This design was run with a modified .lib file in place of the original IHP SG13G2 PDK's. Gate delays, capacitances and power were changed (see the excerpt below), so these are not the results of the original IHP SG13G2. The PDK's .lef, .gds and wire RC files are unchanged.

File: config.mk
export PLATFORM = ihp-sg13g2
export DESIGN_NAME = regfile_arbiter
export DESIGN_NICKNAME = d
export VERILOG_FILES = /design/src/rtl/regfile_arbiter.sv
export SDC_FILE = /design/constraint.sdc
export NUM_CORES = 1
export LEC_CHECK = 0
export BUFFER_PORTS_ARGS = -buffer_cell sg13g2_buf_2
export CORE_MARGIN = 25
export CORE_UTILIZATION = 45
export CTS_CLUSTER_SIZE = 6
export DETAILED_ROUTE_END_ITERATION = 12
export HOLD_SLACK_MARGIN = 0.12
export LIB_FILES = /design/modified/sg13g2_stdcell_typ_1p20V_25C.lib
export PLACE_DENSITY = 0.8
export SKIP_CTS_REPAIR_TIMING = 1
export SLEW_MARGIN = 5
export SYNTH_ARGS = -nofsm -noshare
export SYNTH_HDL_FRONTEND = slang
export SYNTH_SLANG_ARGS = --single-unit
File: constraint.sdc
create_clock -name clk -period 0.8 [get_ports clk]
set_input_delay 0.04 -clock clk [delete_from_list [all_inputs] [get_ports clk]]
set_output_delay 0.04 -clock clk [all_outputs]
set_load 0.02 [all_outputs]
File: src/rtl/regfile_arbiter.sv
// rtl/regfile_arbiter.sv - two-requester round-robin access controller for the 32x32 RegFile
// Optional macro RFARB_FIXED_PRIO_EN: A always wins ties, no last_grant state.
module regfile_arbiter #(
  parameter int DATA_W = 32,
  parameter int ADDR_W = 5
) (
  input  logic              clk,
  input  logic              rst_n,
  input  logic              a_valid,
  output logic              a_ready,
  input  logic              a_we,
  input  logic [ADDR_W-1:0] a_addr1,
  input  logic [ADDR_W-1:0] a_addr2,
  input  logic [DATA_W-1:0] a_wdata,
  output logic              a_rsp_valid,
  input  logic              a_rsp_ready,
  input  logic              b_valid,
  output logic              b_ready,
  input  logic              b_we,
  input  logic [ADDR_W-1:0] b_addr1,
  input  logic [ADDR_W-1:0] b_addr2,
  input  logic [DATA_W-1:0] b_wdata,
  output logic              b_rsp_valid,
  input  logic              b_rsp_ready,
  output logic [DATA_W-1:0] rsp_data1,
  output logic [DATA_W-1:0] rsp_data2,
  output logic [ADDR_W-1:0] rf_read1,
  output logic [ADDR_W-1:0] rf_read2,
  output logic [ADDR_W-1:0] rf_write_reg,
  output logic [DATA_W-1:0] rf_write_data,
  output logic              rf_write_en,
  input  logic [DATA_W-1:0] rf_data_out_1,
  input  logic [DATA_W-1:0] rf_data_out_2
);

  typedef enum logic [1:0] {S_IDLE, S_ISSUE, S_CAPTURE, S_RESP} state_t;

  state_t              r_state;
  logic                r_owner;
  logic [ADDR_W-1:0]   r_addr1;
  logic [ADDR_W-1:0]   r_addr2;
  logic [DATA_W-1:0]   r_wdata;
  logic                r_write_en;
  logic [DATA_W-1:0]   r_rsp_data1;
  logic [DATA_W-1:0]   r_rsp_data2;
  logic                r_a_rsp_valid;
  logic                r_b_rsp_valid;
`ifndef RFARB_FIXED_PRIO_EN
  logic                r_last_grant;
`endif

  logic w_idle;
  logic w_pick_a;
  logic w_grant_a;
  logic w_grant_b;
  logic w_owner_rsp_ready;

  // r_last_grant = 1 means B won last, so A wins the next tie.
  always_comb begin
    w_idle = (r_state == S_IDLE);
`ifdef RFARB_FIXED_PRIO_EN
    w_pick_a = a_valid;
`else
    w_pick_a = a_valid & (~b_valid | r_last_grant);
`endif
    w_grant_a = w_idle & w_pick_a;
    w_grant_b = w_idle & b_valid & ~w_pick_a;
    w_owner_rsp_ready = r_owner ? b_rsp_ready : a_rsp_ready;
  end

  always_ff @(posedge clk or negedge rst_n) begin
    if (!rst_n) begin
      r_state       <= S_IDLE;
      r_owner       <= 1'b0;
      r_addr1       <= '0;
      r_addr2       <= '0;
      r_wdata       <= '0;
      r_write_en    <= 1'b0;
      r_rsp_data1   <= '0;
      r_rsp_data2   <= '0;
      r_a_rsp_valid <= 1'b0;
      r_b_rsp_valid <= 1'b0;
`ifndef RFARB_FIXED_PRIO_EN
      r_last_grant  <= 1'b1;
`endif
    end else begin
      case (r_state)
        S_IDLE: begin
          if (w_grant_a | w_grant_b) begin
            r_owner    <= w_grant_b;
            r_addr1    <= w_grant_b ? b_addr1 : a_addr1;
            r_addr2    <= w_grant_b ? b_addr2 : a_addr2;
            r_wdata    <= w_grant_b ? b_wdata : a_wdata;
            r_write_en <= w_grant_b ? b_we    : a_we;
`ifndef RFARB_FIXED_PRIO_EN
            r_last_grant <= w_grant_b;
`endif
            r_state    <= S_ISSUE;
          end
        end
        S_ISSUE: begin
          r_write_en <= 1'b0;
          r_state    <= S_CAPTURE;
        end
        S_CAPTURE: begin
          // RegFile outputs now reflect the command issued in the previous cycle.
          r_rsp_data1   <= rf_data_out_1;
          r_rsp_data2   <= rf_data_out_2;
          r_a_rsp_valid <= ~r_owner;
          r_b_rsp_valid <= r_owner;
          r_state       <= S_RESP;
        end
        S_RESP: begin
          if (w_owner_rsp_ready) begin
            r_a_rsp_valid <= 1'b0;
            r_b_rsp_valid <= 1'b0;
            r_state       <= S_IDLE;
          end
        end
        default: r_state <= S_IDLE;
      endcase
    end
  end

  assign a_ready       = w_grant_a;
  assign b_ready       = w_grant_b;
  assign a_rsp_valid   = r_a_rsp_valid;
  assign b_rsp_valid   = r_b_rsp_valid;
  assign rsp_data1     = r_rsp_data1;
  assign rsp_data2     = r_rsp_data2;
  assign rf_read1      = r_addr1;
  assign rf_read2      = r_addr2;
  assign rf_write_reg  = r_addr1;
  assign rf_write_data = r_wdata;
  assign rf_write_en   = r_write_en;

endmodule
File: ihp-sg13g2_excerpts/config.mk
# Some lines of ihp-sg13g2/config.mk
# A value set with ?= is a default, which the design's own settings replace.
export DONT_USE_CELLS += \
sg13g2_lgcp_1 \
sg13g2_sighold \
sg13g2_slgcp_1 \
sg13g2_dfrbp_2
export CORE_MARGIN ?= 17.5
export PLACE_DENSITY ?= 0.65
export MIN_ROUTING_LAYER    ?= Metal2
export MAX_ROUTING_LAYER    ?= Metal5
File: ihp-sg13g2_excerpts/tech.lef
# Some lines of ihp-sg13g2/lef/sg13g2_tech.lef
LAYER Metal2
  TYPE ROUTING ;
  DIRECTION VERTICAL ;
  PITCH 0.48 ;
  WIDTH 0.20 ;
END Metal2
LAYER Metal3
  TYPE ROUTING ;
  DIRECTION HORIZONTAL ;
  PITCH 0.42 ;
  WIDTH 0.20 ;
END Metal3
LAYER Metal4
  TYPE ROUTING ;
  DIRECTION VERTICAL ;
  PITCH 0.48 ;
  WIDTH 0.20 ;
END Metal4
LAYER Metal5
  TYPE ROUTING ;
  DIRECTION HORIZONTAL ;
  PITCH 0.42 ;
  WIDTH 0.20 ;
END Metal5
# Some lines of ihp-sg13g2/lef/sg13g2_stdcell.lef
SITE CoreSite
  CLASS CORE ;
  SIZE 0.48 BY 3.78 ;
END CoreSite
File: ihp-sg13g2_excerpts/setRC.tcl
# Some lines of ihp-sg13g2/setRC.tcl
# Resistance in kohm and capacitance in pF, per um of wire. Final timing uses extracted values instead.
set_layer_rc -layer Metal2 -resistance 2.53519E-03 -capacitance 1.69121E-04
set_layer_rc -layer Metal3 -resistance 1.54329E-03 -capacitance 1.82832E-04
set_layer_rc -layer Metal4 -resistance 6.31424E-04 -capacitance 1.66454E-04
set_layer_rc -layer Metal5 -resistance 6.84051E-04 -capacitance 8.57431E-05
set_wire_rc -signal -resistance 2.07259E-03 -capacitance 1.73072E-04
set_wire_rc -clock -resistance 2.48603E-03 -capacitance 1.44812E-04
File: ihp-sg13g2_excerpts/modified/cells.lib
/* modified .lib (not the original values) */
/* An excerpt, not the whole library; the values are the modified ones that the flow read. Cells:
   for some kinds of gate, the type with the most total area after synthesis of the first run. Some
   cells of the worst setup path after layout of the first run are included. Some of that path's
   arcs have their delay table, with only the index points near the path's slews and loads. Where
   several tables fit an arc's edges, the slowest sets its delay; tables that set no delay on this
   path are left out. The other tables are samples, cut to their first index points. Other cells,
   attributes and tables are omitted. */
/* /design/modified/sg13g2_stdcell_typ_1p20V_25C.lib (modified) */
library (sg13g2_stdcell_typ_1p20V_25C) {
  delay_model : table_lookup;
  capacitive_load_unit (1,pf);
  leakage_power_unit : "1pW";
  time_unit : "1ns";
  voltage_unit : "1V";
  nom_voltage : 1.2;
  power_lut_template (POWER_7x7ds1) {
    variable_1 : input_transition_time;
    variable_2 : total_output_net_capacitance;
  }
  lu_table_template (TIMING_DELAY_7x7ds1) {
    variable_1 : input_net_transition;
    variable_2 : total_output_net_capacitance;
  }
  power_lut_template (passive_POWER_7x1ds1) {
    variable_1 : input_transition_time;
  }
  cell (sg13g2_a22oi_1) {
    area : 10.8486;
    cell_leakage_power : 159.695;
    pin (Y) {
      direction : "output";
      function : "!((A1*A2)+(B1*B2))";
      timing () {
        related_pin : "B1";
        timing_sense : negative_unate;
        timing_type : combinational;
        when : "(A1 * !A2)";
        cell_fall (TIMING_DELAY_7x7ds1) {
          index_1 ("0.0966, 0.174");
          index_2 ("0.001, 0.0234");
          values ( \
            "0.0351399, 0.0916785", \
            "0.0436048, 0.108732" \
          );
        }
      }
    }
    pin (A1) {
      direction : "input";
      capacitance : 0.00332086;
    }
    pin (A2) {
      direction : "input";
      capacitance : 0.00331239;
    }
    pin (B1) {
      direction : "input";
      capacitance : 0.00325052;
    }
    pin (B2) {
      direction : "input";
      capacitance : 0.00322647;
    }
  }
  cell (sg13g2_and3_1) {
    area : 12.7008;
    cell_leakage_power : 173.061;
    pin (X) {
      direction : "output";
      function : "(A*B*C)";
    }
    pin (A) {
      direction : "input";
      capacitance : 0.00245965;
    }
    pin (B) {
      direction : "input";
      capacitance : 0.00243898;
    }
    pin (C) {
      direction : "input";
      capacitance : 0.00244681;
    }
  }
  cell (sg13g2_and3_2) {
    area : 12.7008;
    pin (X) {
      direction : "output";
      function : "(A*B*C)";
      timing () {
        related_pin : "A";
        timing_sense : positive_unate;
        timing_type : combinational;
        cell_rise (TIMING_DELAY_7x7ds1) {
          index_1 ("0.0186, 0.0966");
          index_2 ("0.001, 0.0468");
          values ( \
            "0.068356, 0.12239", \
            "0.0894785, 0.143919" \
          );
        }
      }
    }
    pin (A) {
      direction : "input";
      capacitance : 0.00247783;
    }
    pin (B) {
      direction : "input";
      capacitance : 0.00244824;
    }
    pin (C) {
      direction : "input";
      capacitance : 0.002452;
    }
  }
  cell (sg13g2_buf_2) {
    area : 9.072;
    pin (X) {
      direction : "output";
      function : "A";
      timing () {
        related_pin : "A";
        timing_sense : positive_unate;
        timing_type : combinational;
        cell_rise (TIMING_DELAY_7x7ds1) {
          index_1 ("0.0186, 0.0966, 0.174");
          index_2 ("0.001, 0.0468");
          values ( \
            "0.0426119, 0.0959135", \
            "0.0710664, 0.125189", \
            "0.0894771, 0.144726" \
          );
        }
      }
    }
    pin (A) {
      direction : "input";
      capacitance : 0.00214779;
    }
  }
  cell (sg13g2_buf_8) {
    area : 23.5872;
    cell_leakage_power : 1136.01;
    pin (X) {
      direction : "output";
      function : "A";
    }
    pin (A) {
      direction : "input";
      capacitance : 0.00702394;
    }
  }
  cell (sg13g2_dfrbpq_1) {
    area : 48.9888;
    cell_leakage_power : 576.883;
    pin (Q) {
      direction : "output";
      function : "IQ";
    }
    pin (CLK) {
      direction : "input";
      capacitance : 0.00227114;
      internal_power () {
        rise_power (passive_POWER_7x1ds1) {
          index_1 ("0.0186, 0.0966");
          values ( \
            "0.0156865, 0.0151379" \
          );
        }
      }
    }
    pin (D) {
      direction : "input";
      capacitance : 0.00116409;
    }
    pin (RESET_B) {
      direction : "input";
      capacitance : 0.00417106;
    }
    ff (IQ,IQN) {
      clear : "RESET_B'";
      clocked_on : "CLK";
      next_state : "D";
    }
  }
  cell (sg13g2_dfrbpq_2) {
    area : 50.8032;
    pin (Q) {
      direction : "output";
      function : "IQ";
      timing () {
        related_pin : "CLK";
        timing_sense : non_unate;
        timing_type : rising_edge;
        cell_fall (TIMING_DELAY_7x7ds1) {
          index_1 ("0.0186, 0.0966");
          index_2 ("0.001, 0.0468, 0.078");
          values ( \
            "0.101746, 0.139793, 0.161179", \
            "0.124668, 0.162671, 0.18408" \
          );
        }
      }
    }
    pin (CLK) {
      direction : "input";
      capacitance : 0.00227883;
    }
    pin (D) {
      direction : "input";
      capacitance : 0.00116709;
    }
    pin (RESET_B) {
      direction : "input";
      capacitance : 0.00420719;
    }
    ff (IQ,IQN) {
      clear : "RESET_B'";
      clocked_on : "CLK";
      next_state : "D";
    }
  }
  cell (sg13g2_inv_1) {
    area : 5.4432;
    cell_leakage_power : 58.593;
    pin (Y) {
      direction : "output";
      function : "!(A)";
      timing () {
        related_pin : "A";
        timing_sense : negative_unate;
        timing_type : combinational;
        cell_rise (TIMING_DELAY_7x7ds1) {
          index_1 ("0.0186, 0.0966, 0.174");
          index_2 ("0.001, 0.0234, 0.039");
          values ( \
            "0.0135727, 0.056032, 0.0845704", \
            "0.02629, 0.0840701, 0.113746", \
            "0.0326431, 0.10628, 0.139416" \
          );
        }
      }
    }
    pin (A) {
      direction : "input";
      capacitance : 0.00289612;
    }
  }
  cell (sg13g2_mux2_1) {
    area : 18.144;
    cell_leakage_power : 246.339;
    pin (X) {
      direction : "output";
      function : "(!S*A0)+(S*A1)";
      timing () {
        related_pin : "A0";
        timing_sense : positive_unate;
        timing_type : combinational;
        cell_rise (TIMING_DELAY_7x7ds1) {
          index_1 ("0.0186, 0.0966, 0.174");
          index_2 ("0.001, 0.0234");
          values ( \
            "0.0521009, 0.0986729", \
            "0.0755211, 0.122313", \
            "0.0914583, 0.138839" \
          );
        }
      }
      internal_power () {
        related_pin : "S";
        rise_power (POWER_7x7ds1) {
          index_1 ("0.0186, 0.0966, 0.174");
          index_2 ("0.001, 0.0234, 0.039");
          values ( \
            "0.0105291, 0.0109705, 0.0110024", \
            "0.0104231, 0.0108422, 0.01091", \
            "0.0103869, 0.0107239, 0.0107953" \
          );
        }
      }
    }
    pin (A0) {
      direction : "input";
      capacitance : 0.0025303;
    }
    pin (A1) {
      direction : "input";
      capacitance : 0.002625;
    }
    pin (S) {
      direction : "input";
      capacitance : 0.00459578;
    }
  }
  cell (sg13g2_nand2_1) {
    area : 7.2576;
    cell_leakage_power : 138.118;
    pin (Y) {
      direction : "output";
      function : "!(A*B)";
      timing () {
        related_pin : "B";
        timing_sense : negative_unate;
        timing_type : combinational;
        cell_rise (TIMING_DELAY_7x7ds1) {
          index_1 ("0.0186, 0.0966");
          index_2 ("0.001, 0.0234, 0.039");
          values ( \
            "0.0198593, 0.0676777, 0.100152", \
            "0.0391775, 0.100105, 0.13351" \
          );
        }
      }
      internal_power () {
        related_pin : "B";
        rise_power (POWER_7x7ds1) {
          index_1 ("0.0186, 0.0966");
          index_2 ("0.001, 0.0234, 0.039");
          values ( \
            "0.00316495, 0.00340433, 0.00336428", \
            "0.00291743, 0.00318346, 0.00319189" \
          );
        }
      }
    }
    pin (A) {
      direction : "input";
      capacitance : 0.00291479;
    }
    pin (B) {
      direction : "input";
      capacitance : 0.0030079;
    }
  }
  cell (sg13g2_nor2_2) {
    area : 10.8864;
    cell_leakage_power : 199.033;
    pin (Y) {
      direction : "output";
      function : "!(A+B)";
      timing () {
        related_pin : "B";
        timing_sense : negative_unate;
        timing_type : combinational;
        cell_rise (TIMING_DELAY_7x7ds1) {
          index_1 ("0.0186, 0.0966, 0.174");
          index_2 ("0.001, 0.0234");
          values ( \
            "0.0226745, 0.0725016", \
            "0.037657, 0.0972667", \
            "0.0453666, 0.117977" \
          );
        }
      }
    }
    pin (A) {
      direction : "input";
      capacitance : 0.00702202;
    }
    pin (B) {
      direction : "input";
      capacitance : 0.00678123;
    }
  }
  cell (sg13g2_o21ai_1) {
    area : 9.072;
    cell_leakage_power : 127.906;
    pin (Y) {
      direction : "output";
      function : "!((A1+A2)*B1)";
      timing () {
        related_pin : "A1";
        timing_sense : negative_unate;
        timing_type : combinational;
        cell_rise (TIMING_DELAY_7x7ds1) {
          index_1 ("0.0186, 0.0966");
          index_2 ("0.001, 0.0234, 0.039");
          values ( \
            "0.0421101, 0.140885, 0.20852", \
            "0.0600694, 0.1613, 0.229113" \
          );
        }
      }
    }
    pin (A1) {
      direction : "input";
      capacitance : 0.00276467;
    }
    pin (A2) {
      direction : "input";
      capacitance : 0.00273929;
    }
    pin (B1) {
      direction : "input";
      capacitance : 0.0026319;
    }
  }
  cell (sg13g2_or3_1) {
    area : 12.7008;
    cell_leakage_power : 174.35;
    pin (X) {
      direction : "output";
      function : "(A+B+C)";
      timing () {
        related_pin : "A";
        timing_sense : positive_unate;
        timing_type : combinational;
        cell_rise (TIMING_DELAY_7x7ds1) {
          index_1 ("0.0186, 0.0966");
          index_2 ("0.001, 0.0234");
          values ( \
            "0.0568096, 0.116333", \
            "0.092789, 0.15266" \
          );
        }
      }
    }
    pin (A) {
      direction : "input";
      capacitance : 0.00223104;
    }
    pin (B) {
      direction : "input";
      capacitance : 0.00217376;
    }
    pin (C) {
      direction : "input";
      capacitance : 0.00206665;
    }
  }
}
The following results are with the modified .lib, not the original.
### Cells and area after synthesis of the first run, for the excerpt's cell types

Cells by type:

| cell type | count | total area (um2) |
|---|---|---|
| dfrbpq_1 | 113 | 5,535.7 |
| mux2_1 | 64 | 1,161.2 |
| nand2_1 | 93 | 675.0 |
| a22oi_1 | 42 | 455.6 |
| buf_8 | 11 | 259.5 |
| o21ai_1 | 9 | 81.6 |
| and3_1 | 3 | 38.1 |
| buf_2 | 3 | 27.2 |
| inv_1 | 5 | 27.2 |
| nor2_2 | 2 | 21.8 |
| or3_1 | 1 | 12.7 |
| other types (8) | 23 | 279.4 |
| all cells | 369 | 8,575.1 |

### Slew, load and delay along the final worst setup path of the first run

Extracted parasitics: loads include the wires, and delays are computed at the effective capacitance, not at the whole load.

| launch | value |
|---|---|
| path kind | reg2reg |
| launch clock arrival | 0.2869 ns |

Arc by arc:

| cell type | arc | edge in and out | input wire delay (ns) | slew at the input (ns) | fanout | load (pF) | cell delay (ns) | output arrival (ns) |
|---|---|---|---|---|---|---|---|---|
| dfrbpq_2 | CLK to Q | rise to fall | 0.0000 | 0.0264 | 6 | 0.0263 | 0.1248 | 0.4116 |
| nor2_2 | B to Y | fall to rise | 0.0005 | 0.0322 | 3 | 0.0109 | 0.0480 | 0.4601 |
| buf_2 | A to X | rise to rise | 0.0001 | 0.0454 | 4 | 0.0179 | 0.0719 | 0.5321 |
| and3_2 | A to X | rise to rise | 0.0004 | 0.0358 | 6 | 0.0296 | 0.1065 | 0.6391 |
| buf_1 | A to X | rise to rise | 0.0003 | 0.0515 | 2 | 0.0077 | 0.0634 | 0.7028 |
| buf_1 | A to X | rise to rise | 0.0000 | 0.0312 | 2 | 0.0142 | 0.0711 | 0.7740 |
| buf_1 | A to X | rise to rise | 0.0002 | 0.0500 | 8 | 0.0436 | 0.1405 | 0.9147 |
| a22oi_1 | B1 to Y | rise to fall | 0.0007 | 0.1388 | 1 | 0.0085 | 0.0603 | 0.9757 |
| nand2_1 | B to Y | fall to rise | 0.0001 | 0.0455 | 1 | 0.0052 | 0.0363 | 1.0122 |

| end of the path | value |
|---|---|
| data arrival time | 1.0122 ns |
| data required time | 1.0122 ns |
| slack | 0.0000 ns |

The following results are with the modified .lib, not the original.
==> impl_metrics.tcl, run 1 <==
set metrics [dict create \
    run_status "finished with violations" \
    violations "hold timing, fanout limit, setup timing" \
    grt_pass1_wl_mm 34.45 \
    path_clk_slew_ps 30 \
    total_power_mw 36.21 \
    first_iter_violations 500 \
    synth_fp_nets 525 \
    worstHoldPathType "input port to register" \
    syn_to_final_growth_pct 72.63 \
    period_needed_ps 800.0 \
    regArea_um2 5541 \
    synth_top_area_share_pct 64.56 \
    irDropWorstVdd_mv 42.53 \
    dp_cells 671 \
    post_drt_via_cell_ratio 5.875 \
    drv_fanout 1 \
    dpl.hpwl_mm 19.74 \
    worst_pin_slew_ps 174.3 \
    cp-start-kind "register" \
    p_leak_nw 604.8 \
    cap_violations 0 \
    start_util_pct 45.91 \
    syn_area_um2 8577 \
    clk_latency_ps 300 \
    cts.sinks 113 \
    synth_cell_types 19 \
    dr.max_layer_used "Metal5" \
    synth.area.top_cells "dfrbpq_1 (65%), mux2_1 (14%), nand2_1 (7.9%), a22oi_1 (5.3%), buf_8 (3.0%)" \
    die_area_um2 35360 \
    core.rowCount 36 \
    overflow 0 \
    finalInstanceArea_um2 14810 \
    wl_metal3_mm 13.68 \
    slew-limit-headroom_pct 93.05 \
    layout_common_cells "buf_2 (291), dlygate4sd3_1 (153), dfrbpq_1 (110), nand2_1 (93), buf_1 (73)" \
    wirelength_mm 33.32 \
    wl_per_cell_um 36.54 \
    cp.required_ps 1010 \
    setup-tns-final_ps -0.04052 \
    critPathKind "register to register" \
    multi_input_area_um2 2529 \
    place_area_um2 10990 \
    hold_viol 11 \
    cp.arrival_ps 1010 \
    wl_metal2_mm 17.52 \
    seq_area_frac_synth_pct 64.56 \
    grt_max_degree 17 \
    clk_path_buf_depth 3 \
    powerDensity_nw_per_um2 2446 \
    n_tap_cell 0 \
    io_buffers 271 \
    root_buffer "buf_4" \
    synthesis.instances 369 \
    drc 0 \
    core_um2 18680 \
    dr_wl_metal4_mm 2.037 \
    drtPass1Iterations 4 \
    instances_no_fill 912 \
    via_count 5358 \
    ys_ff_latch 113 \
    yosys_warnings 1 \
    setup_viol 1 \
    fin_skew_ps 9.924 \
    cts_max_level 5 \
    grt.total_usage_pct 8.879 \
    io_pins 272 \
    fmax_ghz 1.250 \
    syn_area_per_cell_um2 23.24 \
    die_w_um 188.1 \
    synth_top_area_cell "dfrbpq_1" \
    r2r_setup_slack_ps -0.04 \
    cts_tree "done" \
    cp-end-kind "register" \
    cts_inserted_buffers 49 \
    fin_crit_sh_pct 100.0 \
    cp_max_fo 8 \
    drive_gt1_share_pct 38.60 \
    grt_pass1_vias 4451 \
    fillers 620 \
    rsz0062_at_grt "true" \
    die_y_um 188.1 \
    nNetsFinal 1055 \
    whs_ps -115.3 \
    gp_congestion 0.6062 \
    slew_violations 0 \
    layout_commonest_cell "buf_2" \
    antenna_found_initial 0 \
    diodes 0 \
    ant_nets 0 \
    setup_ws_ps -0.04052 \
    final_core_util_pct 79.25 \
]
-- per-stage QoR --
step                hold slack [ps]  setup WS, ps
finish                       -115.3      -0.04052
global route                 -132.6        -43.63
CTS                          -143.0        -199.5
detailed placement            162.5         79.85
global placement              160.6         131.8
floorplan                     99.18         245.3
-- cells in the mapped netlist --
cell type and number:
buf_8 11, nand3_1 1, nand2b_1 1, nand2_1 93, nor3_1 1, or3_1 1
and2_1 2, o21ai_1 9, buf_4 8, a21oi_1 4, inv_1 5, buf_16 1
and3_1 3, buf_1 5, a22oi_1 42, buf_2 3, dfrbpq_1 113, mux2_1 64
nor2_2 2
-- final timing paths --
| check | endpoint | depth (start not counted) | start |
|---|---|---|---|
| setup / recovery | rf_read2[4] | 8 | r_state[0] |
| hold / removal | rf_write_data[1] | 3 | b_wdata[1] |
| setup reg to reg | rf_read2[4] | 8 | r_state[0] |
| hold reg to reg | rf_write_data[21] | 2 | rf_write_data[21] |
| max in group asynchronous | rsp_data1[4] | 4 | rst_n |
| min in group asynchronous | a_rsp_valid | 3 | rst_n |
-- area by class of cell --
type,count,share of cell area [%]
sequential,113,37.43
multi-input combinational,223,17.08
inverter,5,0.1838
timing repair buffer,507,38.60
clock buffer,64,6.703
-- power by group --
part | internal, mW | total [mW] | switching [mW]
Sequential | 16.3 | 17.3 | 1.02
Clock | 6.05 | 7.73 | 1.68
Combinational | 6.65 | 11.2 | 4.52
-- per-layer routing --
metal   track usage (%)  vias up
Metal5                0        -
Metal4                0        4
Metal3            15.57      259
Metal2            20.41     2645
Metal1                -     2450
-- critical path, cell delays in order, from the launching register on --
cell and delay [ps]:
dfrbpq_2 120, nor2_2 50, buf_2 70, and3_2 110
buf_1 60, buf_1 70, buf_1 140, a22oi_1 60
nand2_1 40
-- flip-flops by register name, summed over array words and instances, names as in the netlist, 2 cells and up --
name and flops:
rsp_data2 32, rf_write_data 32, rsp_data1 32, rf_read1 5, r_state 2, rf_read2 5
-- cell families (layout without fill, tap and decap cells) --
| group | count (synthesis) | in the layout | share of synthesized area, % |
|---|---|---|---|
| buffers and inverters | 33 | 576 | 5.967 |
| AOI/OAI and AO/OA | 55 | 55 | 6.689 |
| DFF | 113 | 113 | 64.56 |
| muxes | 64 | 64 | 13.54 |
| and+or+nand+nor | 104 | 104 | 9.246 |
Note: power is estimated with default switching activity, not from simulation.
==> run 2: changes to the inputs <==
--- a/config.mk
+++ b/config.mk
@@ -6,6 +6,7 @@
 export NUM_CORES = 1
 export LEC_CHECK = 0
 export BUFFER_PORTS_ARGS = -buffer_cell sg13g2_buf_2
+export CORE_ASPECT_RATIO = 1.1
 export CORE_MARGIN = 25
 export CORE_UTILIZATION = 45
 export CTS_CLUSTER_SIZE = 6
The following results are with the modified .lib, not the original.
==> run 2 against run 1 <==
  * The flow finishes with violations (hold timing, fanout limit)
  * Sequential power is essentially flat
  * Worst hold slack improved by 52 ps
  * Register-to-register slack barely moved
  * Die area hardly changed
  * Combinational power barely moved
  * Global-route usage up 0.22 points
  * Via count grew 0.21%
==> impl_metrics.tcl, run 2 (synthesized netlist as in run 1, its figures left out) <==
set metrics [dict create \
    die_area_um2 35380 \
    core_um2 18330 \
    critPathKind "register to register" \
    cts_max_level 5 \
    max_stage_delay_ps 140 \
    slew-limit-headroom_pct 93.42 \
    io_buffers 271 \
    n_tap_cell 0 \
    cp-end-kind "register" \
    slew_violations 0 \
    wl_metal3_mm 14.33 \
    fmax_ghz 1.267 \
    multi_input_area_um2 2529 \
    die_w_um 181.6 \
    whs_path_depth 3 \
    cap_violations 0 \
    core.rowCount 37 \
    cp.required_ps 970 \
    powerDensity_nw_per_um2 2775 \
    die_y_um 194.8 \
    antenna_found_initial 0 \
    regArea_um2 5538 \
    worstHoldPathType "input port to register" \
    clk_latency_ps 250 \
    first_iter_violations 492 \
    cts.sinks 113 \
    nNetsFinal 1033 \
    start_util_pct 46.80 \
    hold_viol 7 \
    gp_congestion 0.6285 \
    place_area_um2 11030 \
    path_clk_slew_ps 20 \
    drv_fanout 1 \
    run_status "finished with violations" \
    drtPass1Iterations 5 \
    cp_cell_sequence "inv_1 > nor2_2 > buf_4 > buf_2 > mux2_1" \
    cts_inserted_buffers 49 \
    grt_pass1_vias 4422 \
    post_drt_via_cell_ratio 6.033 \
    fillers 508 \
    period_needed_ps 789.5 \
    diodes 0 \
    grt_pass1_wl_mm 35.12 \
    fin_crit_sh_pct 98.69 \
    io_pins 272 \
    cp-start-kind "register" \
    overflow 0 \
    drc 0 \
    setup_viol 0 \
    layout_common_cells "buf_2 (302), dlygate4sd3_1 (149), dfrbpq_1 (112), nand2_1 (93), mux2_1 (64)" \
    layout_commonest_cell "buf_2" \
    cts_tree "done" \
    dpl.hpwl_mm 19.94 \
    cp.arrival_ps 960 \
    rr_worst_depth 5 \
    via_count 5369 \
    syn_to_final_growth_pct 76.54 \
    irDropWorstVdd_mv 44.65 \
    worst_pin_slew_ps 165.0 \
    whs_ps -63.19 \
    finalInstanceArea_um2 15140 \
    wl_per_cell_um 38.58 \
    drive_gt1_share_pct 40.22 \
    clk_path_buf_depth 3 \
    wirelength_mm 34.33 \
    p_leak_nw 583.8 \
    grt_max_degree 17 \
    grt.total_usage_pct 9.098 \
    dr_wl_metal4_mm 2.319 \
    violations "hold timing, fanout limit" \
    dpl_worst_slack_ps 52.17 \
    fin_skew_ps 9.400 \
    root_buffer "buf_8" \
    setup-tns-final_ps 0 \
    cpMaxStageDelayCell "dfrbpq_1" \
    ant_nets 0 \
    wl_metal2_mm 17.68 \
    setup_ws_ps 10.47 \
    cp_max_fo 8 \
]
-- run 2: changes by cell type in the layout (fill, tap and decap cells not counted) --
cell           previous run  this run
buf_1                    73        47
dlygate4sd3_1           153       149
buf_4                    33         2
dfrbpq_1                110       112
buf_2                   291       302
dfrbpq_2                  3         1
buf_8                    18        33
buf_16                    3        16
-- run 2: worst paths after layout --
path,startpoint,end,slack [ps]
setup / recovery,r_state[1],rsp_data1[28],10
hold / removal,b_addr2[4],rf_read2[4],-60
setup reg to reg,r_state[1],rsp_data1[28],10
hold reg to reg,rf_write_data[0],rf_write_data[0],170
max in group asynchronous,rst_n,rsp_data1[24],220
min in group asynchronous,rst_n,rf_write_data[16],230
-- run 2: layout make-up --
cell class | count | share of cell area, %
sequential | 113 | 36.57
timing repair buffer | 485 | 35.71
multi-input combinational | 223 | 16.70
inverter | 5 | 0.1797
clock buffer | 64 | 10.83
-- run 2: report_power, final --
group	switching [mW]	internal [mW]
registers	1.12	16.3
clock network	2.11	11.4
logic	4.61	6.44
-- run 2: worst max-delay path: cells and delay by family, from the launching register on --
kind / cells / cell delay (ps)
buffers and inverters: 3 / 300
flip-flops: 1 / 140
multiplexers: 1 / 140
AND/OR/NAND/NOR: 1 / 130
-- run 2: stage by stage --
step	power (mW)	util [%]	hold slack [ps]	cells
after floorplan	22.78	-	99.18	369
after global placement	26.72	60.18	159.8	674
after detailed placement	26.94	60.18	161.4	674
after CTS	40.47	69.13	-96.32	738
after global routing	43.04	82.62	-67.67	890
final	42.02	82.62	-63.19	890
-- run 2: per-layer routing --
metal / global-route usage [%] / share of wire (%) / vias to the layer above
Metal1: - / - / 2402
Metal2: 21.07 / 51 / 2653
Metal3: 15.78 / 42 / 312
Metal4: 0.03723 / 6.8 / 2
Metal5: 0 / 0.012 / -
==> run 3: changes to the inputs <==
--- a/config.mk
+++ b/config.mk
@@ -8,12 +8,12 @@
 export BUFFER_PORTS_ARGS = -buffer_cell sg13g2_buf_2
 export CORE_ASPECT_RATIO = 1.1
 export CORE_MARGIN = 25
-export CORE_UTILIZATION = 45
+export CORE_UTILIZATION = 50
 export CTS_CLUSTER_SIZE = 6
 export DETAILED_ROUTE_END_ITERATION = 12
 export HOLD_SLACK_MARGIN = 0.12
 export LIB_FILES = /design/modified/sg13g2_stdcell_typ_1p20V_25C.lib
-export PLACE_DENSITY = 0.8
+export PLACE_DENSITY = 0.87
 export SKIP_CTS_REPAIR_TIMING = 1
 export SLEW_MARGIN = 5
 export SYNTH_ARGS = -nofsm -noshare
==> constraint.sdc (replaced) <==
create_clock -name clk -period 1 [get_ports clk]
set_input_delay 0.05 -clock clk [delete_from_list [all_inputs] [get_ports clk]]
set_output_delay 0.05 -clock clk [all_outputs]
set_load 0.02 [all_outputs]
The following results are with the modified .lib, not the original.
==> run 3 against run 2 <==
  * The run still ends with hold timing, fanout limit unresolved
  * Critical path depth grew 1
  * Fmax shrank 20%
  * Clock skew grew 2.7 ps
  * Register-to-register slack is essentially flat
  * Sequential power shrank 20%
  * Clock power shrank 54%
  * Clock-buffer cell count is the same
  * Power shrank 31%
  * Routed wire length grew 0.24%
  * Largest cell class unchanged
  * Highest routed layer is now Metal4
==> impl_metrics.tcl, run 3 (synthesized netlist as in run 1, its figures left out) <==
set metrics [dict create \
    core_um2 16450 \
    cts_max_level 5 \
    io_pins 272 \
    whs_path_depth 3 \
    powerDensity_nw_per_um2 2022 \
    fillers 411 \
    finalInstanceArea_um2 14400 \
    irDropWorstVdd_mv 44.52 \
    fmax_ghz 1.019 \
    p_leak_nw 445.9 \
    rr_worst_depth 6 \
    cp-end-kind "register" \
    setup-tns-final_ps 0 \
    place_area_um2 10980 \
    slew-limit-headroom_pct 93.99 \
    run_status "finished with violations" \
    start_util_pct 52.15 \
    grt_pass1_vias 4321 \
    drtPass1Iterations 4 \
    cp.arrival_ps 1190 \
    root_buffer "buf_4" \
    cts.sinks 113 \
    io_buffers 271 \
    post_drt_via_cell_ratio 6.137 \
    dpl.hpwl_mm 20.16 \
    clk_path_buf_depth 3 \
    die_y_um 187.4 \
    syn_to_final_growth_pct 67.87 \
    multi_input_area_um2 2529 \
    path_clk_slew_ps 30 \
    period_needed_ps 981.3 \
    overflow 0 \
    cp_max_fo 8 \
    layout_common_cells "buf_2 (295), dlygate4sd3_1 (148), dfrbpq_1 (113), nand2_1 (93), mux2_1 (64)" \
    regArea_um2 5536 \
    grt_pass1_wl_mm 35.76 \
    gp_congestion 0.6331 \
    grt.total_usage_pct 9.968 \
    die_area_um2 32770 \
    worst_pin_slew_ps 150.8 \
    cts_inserted_buffers 49 \
    die_w_um 174.9 \
    wirelength_mm 34.42 \
    worstHoldPathType "input port to register" \
    antenna_found_initial 0 \
    fin_crit_sh_pct 98.13 \
    cts_tree "done" \
    via_count 5413 \
    layout_commonest_cell "buf_2" \
    clk_latency_ps 290 \
    drc 0 \
    hold_viol 9 \
    n_tap_cell 0 \
    critPathKind "register to register" \
    cp.required_ps 1210 \
    violations "hold timing, fanout limit" \
    setup_viol 0 \
    ant_nets 0 \
    drv_fanout 1 \
    first_iter_violations 404 \
    core.rowCount 35 \
    nNetsFinal 1025 \
    slew_violations 0 \
    wl_per_cell_um 39.02 \
    diodes 0 \
    cp-start-kind "register" \
    fin_skew_ps 12.05 \
    whs_ps -99.82 \
    grt_max_degree 17 \
    cap_violations 0 \
    drive_gt1_share_pct 39.23 \
]
run 3: changes by cell type in the layout (fill, tap and decap cells not counted), moves of 2 or more:
cell | previous run | this run
buf_1 | 47 | 49
buf_8 | 33 | 16
and3_1 | 1 | 3
and3_2 | 2 | 0
buf_4 | 2 | 33
buf_2 | 302 | 295
buf_16 | 16 | 0
run 3: path summary, 6_finish.rpt:
path | from | to | slack [ps]
min in group asynchronous | rst_n | rsp_data1[15] | 240
min | b_wdata[4] | rf_write_data[4] | -100
max reg2reg | r_state[0] | rf_read1[3] | 20
min reg2reg | rf_write_data[23] | rf_write_data[23] | 170
max | r_state[0] | rf_read1[3] | 20
max in group asynchronous | rst_n | rf_write_data[4] | 400
run 3: area by class of cell:
| class | count | area share (%) |
|---|---|---|
| clock buffer | 64 | 6.893 |
| inverter | 5 | 0.1890 |
| multi-input combinational | 223 | 17.57 |
| sequential | 113 | 38.45 |
| timing repair buffer | 477 | 36.90 |
run 3: power breakdown:
group	internal [mW]	switching, mW
registers	13.0	0.914
logic	5.14	3.77
clock network	4.84	1.42
run 3: through the flow:
step / total power [mW] / instances / utilization [%] / setup slack, ps
2_1_floorplan: 18.22 / 369 / - / 445.3
3_3_place_gp: 21.27 / 669 / 66.74 / 289.5
3_5_place_dp: 21.52 / 670 / 66.78 / 241.2
4_1_cts: 27.70 / 734 / 72.82 / 42.46
5_1_grt: 29.87 / 882 / 87.53 / -6.401
6_report: 29.11 / 882 / 87.53 / 18.69
run 3: critical path, stage by stage, from the launching register on:
cell and delay (ps):
dfrbpq_1 150, nor2_2 100, and3_1 150, buf_1 120, a22oi_1 60, dlygate4sd3_1 300, nand2_1 30
run 3: per-layer routing:
metal	global-route usage (%)	wire, µm
Metal2	24.37	18170
Metal3	16.12	13850
Metal4	0.2264	2392
Metal5	0	0
